## config.mk

```make
export PLATFORM = ihp-sg13g2
export DESIGN_NAME = serdes_startup_ctrl_flat
export DESIGN_NICKNAME = d
export VERILOG_FILES = /design/src/rtl/serdes_startup_ctrl_if.sv /design/src/rtl/serdes_startup_ctrl.sv /design/src/flat_wrapper.sv
export SDC_FILE = /design/constraint.sdc
export NUM_CORES = 1
export LEC_CHECK = 0
export ABC_AREA = 1
export BUFFER_PORTS_ARGS = -buffer_cell sg13g2_buf_2
export CAP_MARGIN = 40
export CELL_PAD_IN_SITES_DETAIL_PLACEMENT = 0
export CELL_PAD_IN_SITES_GLOBAL_PLACEMENT = 1
export CORE_AREA = 20 20 113 88
export CTS_BUF_LIST = sg13g2_buf_2 sg13g2_buf_4 sg13g2_buf_8
export CTS_CLUSTER_SIZE = 8
export DETAILED_ROUTE_END_ITERATION = 6
export DIE_AREA = 0 0 133 108
export HOLD_SLACK_MARGIN = 0.08
export PLACE_DENSITY = 0.68
export SLEW_MARGIN = 30
export SYNTH_ARGS = -nofsm -noshare
export SYNTH_HDL_FRONTEND = slang
export SYNTH_SLANG_ARGS = --single-unit
```

## constraint.sdc

```tcl
create_clock -name clk -period 1.7 [get_ports clk]
set_input_delay 0.255 -clock clk [delete_from_list [all_inputs] [get_ports clk]]
set_output_delay 0.255 -clock clk [all_outputs]
set_load 0.01 [all_outputs]
```

## src/rtl/serdes_startup_ctrl_if.sv

```systemverilog
// Interface bundling the sequencer's lock/restart inputs and clock-path
// control outputs. The master modport is the sequencer; the slave modport is
// the environment (MMCM, BUFGCE_DIV, OSERDESE3 and data path).
interface serdes_startup_ctrl_if;
  logic       mmcm_locked;
  logic       restart;
  logic       div_clr;
  logic       div_ce;
  logic       serdes_rst;
  logic       data_en;
  logic       busy;
  logic       err;
  logic [2:0] state_o;

  modport master (
    input  mmcm_locked, restart,
    output div_clr, div_ce, serdes_rst, data_en, busy, err, state_o
  );

  modport slave (
    output mmcm_locked, restart,
    input  div_clr, div_ce, serdes_rst, data_en, busy, err, state_o
  );
endinterface

```

## src/rtl/serdes_startup_ctrl.sv

```systemverilog
// Power-up / recovery sequencer for the DAC serializer clocking path.
// Waits for a stable MMCM lock, clears then enables BUFGCE_DIV, holds the
// OSERDESE3 reset and finally releases the parallel data path.
// Optional feature macro: SERDES_TIMEOUT_EN adds a lock-wait timeout that
// parks the sequencer in ERR until restart; without it err is tied low.
module serdes_startup_ctrl #(
  parameter int LOCK_WAIT  = 64,
  parameter int CLR_CYC    = 8,
  parameter int SETTLE_CYC = 16,
  parameter int RST_CYC    = 32,
  parameter int CNT_W      = 16
`ifdef SERDES_TIMEOUT_EN
  , parameter int TIMEOUT_CYC = 65535
`endif
) (
  input  logic                  clk,
  input  logic                  rst_n,
  serdes_startup_ctrl_if.master io_ctl
);

  typedef enum logic [2:0] {
    S_WAIT_LOCK = 3'd0,
    S_CLR       = 3'd1,
    S_SETTLE    = 3'd2,
    S_SRST      = 3'd3,
    S_RUN       = 3'd4,
    S_ERR       = 3'd5
  } state_t;

  localparam logic [CNT_W-1:0] LOCK_LAST   = CNT_W'(LOCK_WAIT - 1);
  localparam logic [CNT_W-1:0] CLR_LAST    = CNT_W'(CLR_CYC - 1);
  localparam logic [CNT_W-1:0] SETTLE_LAST = CNT_W'(SETTLE_CYC - 1);
  localparam logic [CNT_W-1:0] RST_LAST    = CNT_W'(RST_CYC - 1);
  localparam logic [CNT_W-1:0] CNT_MAX     = {CNT_W{1'b1}};

  state_t           r_state, w_state_next;
  logic [CNT_W-1:0] r_cnt, w_cnt_next, w_cnt_inc;
  logic             r_sync1, r_locked_s;
  logic             r_div_clr, r_div_ce, r_serdes_rst, r_data_en, r_busy;
  logic             w_div_clr, w_div_ce, w_serdes_rst, w_data_en, w_busy;
  logic             w_seq_state;

  assign w_cnt_inc   = (r_cnt == CNT_MAX) ? r_cnt : r_cnt + 1'b1;
  assign w_seq_state = (r_state == S_CLR) || (r_state == S_SETTLE) ||
                       (r_state == S_SRST) || (r_state == S_RUN);

`ifdef SERDES_TIMEOUT_EN
  localparam logic [CNT_W-1:0] TMO_LAST = CNT_W'(TIMEOUT_CYC - 1);
  logic [CNT_W-1:0] r_tmo, w_tmo_next, w_tmo_inc;
  logic             r_err;
  assign w_tmo_inc = (r_tmo == CNT_MAX) ? r_tmo : r_tmo + 1'b1;
`endif

  // Two-flop synchroniser for the asynchronous MMCM LOCKED pin
  always_ff @(posedge clk or negedge rst_n) begin
    if (!rst_n) begin
      r_sync1    <= 1'b0;
      r_locked_s <= 1'b0;
    end else begin
      r_sync1    <= io_ctl.mmcm_locked;
      r_locked_s <= r_sync1;
    end
  end

  // Next state and counter; lock loss overrides restart, which overrides the count
  always_comb begin
    w_state_next = r_state;
    w_cnt_next   = w_cnt_inc;
`ifdef SERDES_TIMEOUT_EN
    w_tmo_next   = '0;
`endif
    unique case (r_state)
      S_WAIT_LOCK: begin
        if (!r_locked_s) begin
          w_cnt_next = '0;
        end else if (r_cnt == LOCK_LAST) begin
          w_state_next = S_CLR;
          w_cnt_next   = '0;
        end
`ifdef SERDES_TIMEOUT_EN
        if (w_state_next == S_WAIT_LOCK) begin
          if (r_tmo == TMO_LAST) begin
            w_state_next = S_ERR;
            w_cnt_next   = '0;
          end else begin
            w_tmo_next = w_tmo_inc;
          end
        end
`endif
      end
      S_CLR: begin
        if (r_cnt == CLR_LAST) begin
          w_state_next = S_SETTLE;
          w_cnt_next   = '0;
        end
      end
      S_SETTLE: begin
        if (r_cnt == SETTLE_LAST) begin
          w_state_next = S_SRST;
          w_cnt_next   = '0;
        end
      end
      S_SRST: begin
        if (r_cnt == RST_LAST) begin
          w_state_next = S_RUN;
          w_cnt_next   = '0;
        end
      end
      S_RUN: begin
        w_cnt_next = '0;
      end
      S_ERR: begin
        w_cnt_next = '0;
        if (io_ctl.restart) w_state_next = S_WAIT_LOCK;
      end
      default: begin
        w_state_next = S_WAIT_LOCK;
        w_cnt_next   = '0;
      end
    endcase
    if (w_seq_state && r_locked_s && io_ctl.restart) begin
      w_state_next = S_CLR;
      w_cnt_next   = '0;
    end
    if (w_seq_state && !r_locked_s) begin
      w_state_next = S_WAIT_LOCK;
      w_cnt_next   = '0;
    end
  end

  // Moore output decode of the upcoming state so outputs move with the state
  always_comb begin
    w_div_clr    = 1'b1;
    w_div_ce     = 1'b0;
    w_serdes_rst = 1'b1;
    w_data_en    = 1'b0;
    w_busy       = 1'b1;
    unique case (w_state_next)
      S_SETTLE, S_SRST: begin
        w_div_clr = 1'b0;
        w_div_ce  = 1'b1;
      end
      S_RUN: begin
        w_div_clr    = 1'b0;
        w_div_ce     = 1'b1;
        w_serdes_rst = 1'b0;
        w_data_en    = 1'b1;
        w_busy       = 1'b0;
      end
      S_ERR: begin
        w_busy = 1'b0;
      end
      default: begin
      end
    endcase
  end

  // State, counter and registered output flops
  always_ff @(posedge clk or negedge rst_n) begin
    if (!rst_n) begin
      r_state      <= S_WAIT_LOCK;
      r_cnt        <= '0;
      r_div_clr    <= 1'b1;
      r_div_ce     <= 1'b0;
      r_serdes_rst <= 1'b1;
      r_data_en    <= 1'b0;
      r_busy       <= 1'b1;
    end else begin
      r_state      <= w_state_next;
      r_cnt        <= w_cnt_next;
      r_div_clr    <= w_div_clr;
      r_div_ce     <= w_div_ce;
      r_serdes_rst <= w_serdes_rst;
      r_data_en    <= w_data_en;
      r_busy       <= w_busy;
    end
  end

`ifdef SERDES_TIMEOUT_EN
  // Lock-wait timeout counter and the sticky error flag it drives
  always_ff @(posedge clk or negedge rst_n) begin
    if (!rst_n) begin
      r_tmo <= '0;
      r_err <= 1'b0;
    end else begin
      r_tmo <= w_tmo_next;
      r_err <= (w_state_next == S_ERR);
    end
  end
  assign io_ctl.err = r_err;
`else
  assign io_ctl.err = 1'b0;
`endif

  assign io_ctl.div_clr    = r_div_clr;
  assign io_ctl.div_ce     = r_div_ce;
  assign io_ctl.serdes_rst = r_serdes_rst;
  assign io_ctl.data_en    = r_data_en;
  assign io_ctl.busy       = r_busy;
  assign io_ctl.state_o    = r_state;

endmodule

```

## src/flat_wrapper.sv

```systemverilog
// flat-port wrapper written by rule: the top's interface ports become plain ports
module serdes_startup_ctrl_flat 
#(
  parameter int LOCK_WAIT  = 64,
  parameter int CLR_CYC    = 8,
  parameter int SETTLE_CYC = 16,
  parameter int RST_CYC    = 32,
  parameter int CNT_W      = 16

)
  (clk, rst_n, io_ctl_mmcm_locked, io_ctl_restart, io_ctl_div_clr, io_ctl_div_ce, io_ctl_serdes_rst, io_ctl_data_en, io_ctl_busy, io_ctl_err, io_ctl_state_o);
  serdes_startup_ctrl_if io_ctl_i ();
  input  logic clk;
  input  logic rst_n;
  input wire logic [$bits(io_ctl_i.mmcm_locked)-1:0] io_ctl_mmcm_locked;
  input wire logic [$bits(io_ctl_i.restart)-1:0] io_ctl_restart;
  output wire logic [$bits(io_ctl_i.div_clr)-1:0] io_ctl_div_clr;
  output wire logic [$bits(io_ctl_i.div_ce)-1:0] io_ctl_div_ce;
  output wire logic [$bits(io_ctl_i.serdes_rst)-1:0] io_ctl_serdes_rst;
  output wire logic [$bits(io_ctl_i.data_en)-1:0] io_ctl_data_en;
  output wire logic [$bits(io_ctl_i.busy)-1:0] io_ctl_busy;
  output wire logic [$bits(io_ctl_i.err)-1:0] io_ctl_err;
  output wire logic [$bits(io_ctl_i.state_o)-1:0] io_ctl_state_o;
  assign io_ctl_i.mmcm_locked = io_ctl_mmcm_locked;
  assign io_ctl_i.restart = io_ctl_restart;
  assign io_ctl_div_clr = io_ctl_i.div_clr;
  assign io_ctl_div_ce = io_ctl_i.div_ce;
  assign io_ctl_serdes_rst = io_ctl_i.serdes_rst;
  assign io_ctl_data_en = io_ctl_i.data_en;
  assign io_ctl_busy = io_ctl_i.busy;
  assign io_ctl_err = io_ctl_i.err;
  assign io_ctl_state_o = io_ctl_i.state_o;
  serdes_startup_ctrl #(.LOCK_WAIT(LOCK_WAIT), .CLR_CYC(CLR_CYC), .SETTLE_CYC(SETTLE_CYC), .RST_CYC(RST_CYC), .CNT_W(CNT_W)) u_core (.clk(clk), .rst_n(rst_n), .io_ctl(io_ctl_i));
endmodule
```

== Word level (Yosys, flattened, before mapping) ==
Index checks and enable logic that the tools add are counted.
Word-level totals
  word-level logic and storage cells: 57
  register bits after elaboration: 26
  input bits: 4
Cells by class
  multiplexer cells: 23
  add/subtract/negate cells: 1
  equal/unequal tests: 14
  reductions and logical operators: 10
Operators by type and width (count)
  $mux W16: 8
  $pmux W16 S4: 1
  $mux W3: 8
  $pmux W3 S6: 1
  $add A16 B1 Y16 const B: 1
  $eq A16 B16 Y1 const B: 1
  $eq A16 B3 Y1 const B: 1
  $eq A16 B4 Y1 const B: 1
  $eq A16 B5 Y1 const B: 1
  $eq A16 B6 Y1 const B: 1
  $eq A3 B2 Y1 const B: 4
  $eq A3 B3 Y1 const B: 4
  $mux W1: 5
  $eq A3 B1 Y1 const B: 1
  $logic_and A1 B1 Y1: 3
  $logic_not A3 Y1: 1
  $logic_or A1 B1 Y1: 3
  $reduce_or A3 Y1: 1
  $reduce_or A2 Y1: 1
  $logic_not A1 Y1: 1

== Depth between registers and ports, before layout ==
  depth after elaboration: 11
  gate-level depth with buffers: 11
  mapped depth without buffers: 11

== Worst setup path after synthesis ==
OpenSTA, ideal clock, no wires.
  path kind: reg-to-reg
  from: reg u_core.r_cnt[0]
  to: reg u_core.r_cnt[10]
  slack: 0.174 ns
  arrival: 1.400 ns
  path buffers: 1
  cell stages (with the launch flop): 10
  cell sequence: dfrbpq_1 -> nand2_2 -> nor3_2 -> nand4_1 -> nor3_2 -> nand4_1 -> nor3_2 -> nand3_1 -> buf_4 -> a21oi_1
On the way
  longest elaborated chain between the ends: 7
  elaborated cells between the ends (all ways): 15
Ends and longest elaborated chain
  start, declared: line serdes_startup_ctrl.sv:37  | logic [CNT_W-1:0] r_cnt, w_cnt_next, w_cnt_inc;
  start signal, assigned: line serdes_startup_ctrl.sv:170  | r_cnt <= w_cnt_next;
  $add A16 B1 Y16 / $eq A16 B16 Y1 (equally long branches): line serdes_startup_ctrl.sv:43  | assign w_cnt_inc = (r_cnt == CNT_MAX) ? r_cnt : r_cnt + 1'b1;
  $mux W16: line serdes_startup_ctrl.sv:43
  $mux W16: line serdes_startup_ctrl.sv:76  | end else if (r_cnt == LOCK_LAST) begin
  $mux W16: line serdes_startup_ctrl.sv:74  | if (!r_locked_s) begin
  $pmux W16 S4 *: line serdes_startup_ctrl.sv:72  | unique case (r_state)
  $mux W16 *: line serdes_startup_ctrl.sv:121  | if (w_seq_state && r_locked_s && io_ctl.restart) begin
  $mux W16 *: line serdes_startup_ctrl.sv:125  | if (w_seq_state && !r_locked_s) begin
  via u_core.w_cnt_next[10]: line serdes_startup_ctrl.sv:37
The timed path passes the listed nets; every way through them passes the cells marked *.

== Final worst setup path ==
  from: reg u_core.r_cnt[0]
  to: reg u_core.r_cnt[5]
Same word-level chain as after synthesis.

==> metrics.cfg <==
[hold_path]
whs_endpoint = u_core.r_sync1
hp-class = primary input to register
worstHoldStart = io_ctl_mmcm_locked
holdPathStages = 1

[yosys]
synthTopCellsByCount = 26 x dfrbpq_1, 22 x inv_1, 20 x a21oi_1
synth_comb_area_leader = simple AND/OR/NAND/NOR gates
synth_area_leader_cell = dfrbpq_1
postSynthAreaPerCell_sq_um = 16.0
yosys.area_share.simple = 0.195
synthTopCellsByArea = dfrbpq_1 54%, a21oi_1 7.8%, xnor2_1 6.8%, inv_1 5.1%, nand2_1 4.0%
synthMuxAreaShare = 0
synth_compound_area_frac = 0.116
syn_nets = 150
ys_warn_count = 1
synth_top_area_share = 0.545
synthCells = 146
netlist_area_sq_mm = 0.00234
synthMostInstantiatedCell = dfrbpq_1
synthDistinctLibCells = 22
yosys_register_bits = 26
synth_ff_type = dfrbpq_1
synth_xor_area_frac = 0.0745
seq_area_frac_synth = 0.545

[route]
wl_um = 3600
drtIter0Drc = 29
first_pass_iters = 3
ant_nets = 0
wl_per_cell_um = 20.8
via_per_inst = 5.69
via_count = 984
drcViolationCount = 0

[worst_setup_path]
critPathTopFamily = simple AND/OR/NAND/NOR gates
crit_required_ps = 1770
rrSetupSlack_ps = 150
slowest_stage = dfrbpq_1
critPathKind = register to register
path_buf_inv = 2
max_stage_delay_ps = 230
timing.rr.end = u_core.r_cnt[5]
path_max_fanout = 8
crit_path_frequent_cell = nor3_2
crit_arrival_ps = 1620
rr_worst_depth = 10
path_cells = nand2_2, nor3_2, nand4_1, buf_2, nor3_2, nand4_1, nor3_2, nand3_1, buf_2, a21oi_1
reg2reg_from = u_core.r_cnt[0]
endpoint_kind = register
start_kind = register

[timing]
fin_hold_ws_ps = 146
fin_crit_ps = 1550
maxSlewViolCount = 0
hold_viol = 0
finClkSkew_ps = 3.56
drv_fanout = 0
max-slew-margin-rel = 0.881
fin_setup_tns_ps = 0
worst_pin_slew_ps = 297
period_share = 0.913
setup_viol = 0
fmax_mhz = 645

[clock_tree]
cts.sinks = 26
cts_buffers = 5
clockBufferDepth = 2
clkSlewWorstSetupHoldPaths_ps = 50
cts_tree = done
htree_levels = 2
clock_latency_ps = 190
cts_hold_buf = 0
clock-root-buffer = buf_4

[floorplan]
dieWidth_um = 133
core-area_sq_mm = 0.00595
initial_core_util = 0.393
n_tap_cell = 0
die_height_um = 108
die_area_sq_mm = 0.0144
num_rows = 17
io_pins = 13

[global_route]
grtUsagemetal3 = 0.0633
grt_use_metal2 = 0.0907
grt_max_degree = 9
grt_antenna_before_repair = 0
grt_usage = 0.0378
grt_pass1_vias = 1078
grt_overflow = 0
grt_pass1_wl_um = 6060
busiest_layer = Metal2
use_metal4 = 0

[power_and_ir_drop]
power.density_mw_per_mm2 = 487
p_leak_uw = 0.220
peakVddDrop_uv = 2420

[final_layout]
top_register = u_core.r_cnt
drive_gt1_frac = 0.139
largest_reg_flops = 16
antenna_cells = 0
synthToLayoutAreaGrowth_pct = 10.6
fin_nets = 177

[job]
maxCapViolCount = 0

[run_status]
status = completed

[place]
dp.final_hpwl_um = 2770
io_buffers = 11
place_congestion = 0.471

-- per-stage QoR --
step	area (sq um)	total power, uW	setup WS (ps)	util	std cells
CTS	2570	1270	92.9	0.431	171
global route	2590	1310	-17.7	0.434	173
finish	2590	1260	149	0.434	173
global placement	2480	1030	189	0.417	164
detailed placement	2480	1030	94.1	0.417	164
floorplan	2340	981	174	-	146
-- layout by cell type (no fill, tap or decap), drive strengths merged, types with 6 or more instances in the layout --
cell / count
nor3: 6
xnor2: 11
a21oi: 20
buf: 28
o21ai: 10
nand2: 14
dfrbpq: 26
inv: 25
nand3: 7
nor2: 12
-- worst max path at each step --
stage	startpoint	end	slack (ps)	cells past startpoint
floorplan	u_core.r_cnt[0]	u_core.r_cnt[10]	170	9
global placement	u_core.r_cnt[0]	u_core.r_cnt[2]	190	9
detailed placement	u_core.r_cnt[0]	u_core.r_cnt[5]	90	9
CTS	u_core.r_cnt[0]	u_core.r_cnt[5]	90	9
global route	u_core.r_cnt[0]	u_core.r_cnt[5]	-20	10
finish	u_core.r_cnt[0]	u_core.r_cnt[5]	150	10
-- area by class of cell --
class                      count  area, sq um
fill                         370         3370
sequential                    26         1270
multi-input combinational     93          902
timing repair buffer          23          192
inverter                      23          127
clock buffer                   5         72.6
clock inverter                 2         10.9
tie                            1         7.26
-- worst reg2reg max path, delay by kind of cell, from the launching register on --
family | cells | stage delay [ps]
AO/OA/AOI/OAI | 1 | 80
buffers and inverters | 2 | 280
flip-flops | 1 | 230
AND/OR/NAND/NOR | 7 | 830
-- where the power goes --
group          switching (uW)  internal (uW)  total [uW]
clock network             128            112         241
logic                    96.3           48.4         145
registers                16.0            858         874
-- cell families after synthesis --
family / after synthesis
and+or+nand+nor: 51
AOI/OAI and AO/OA: 30
DFF: 26
buffers and inverters: 26
xor gates and xnor gates: 12
other: 1
-- per-layer routing --
| layer | routed length (um) | share of wire |
|---|---|---|
| Metal3 | 1670 | 0.46 |
| Metal2 | 1880 | 0.52 |
| Metal5 | 0 | 0 |
| Metal4 | 47 | 0.013 |
-- repair_timing --
| action | in CTS | in global routing |
|---|---|---|
| setup buffers | 0 | 2 |
| resized for setup | 0 | 1 |
| endpoints found under the setup margin | 0 | 9 |
(Power assumes the default switching activity.)
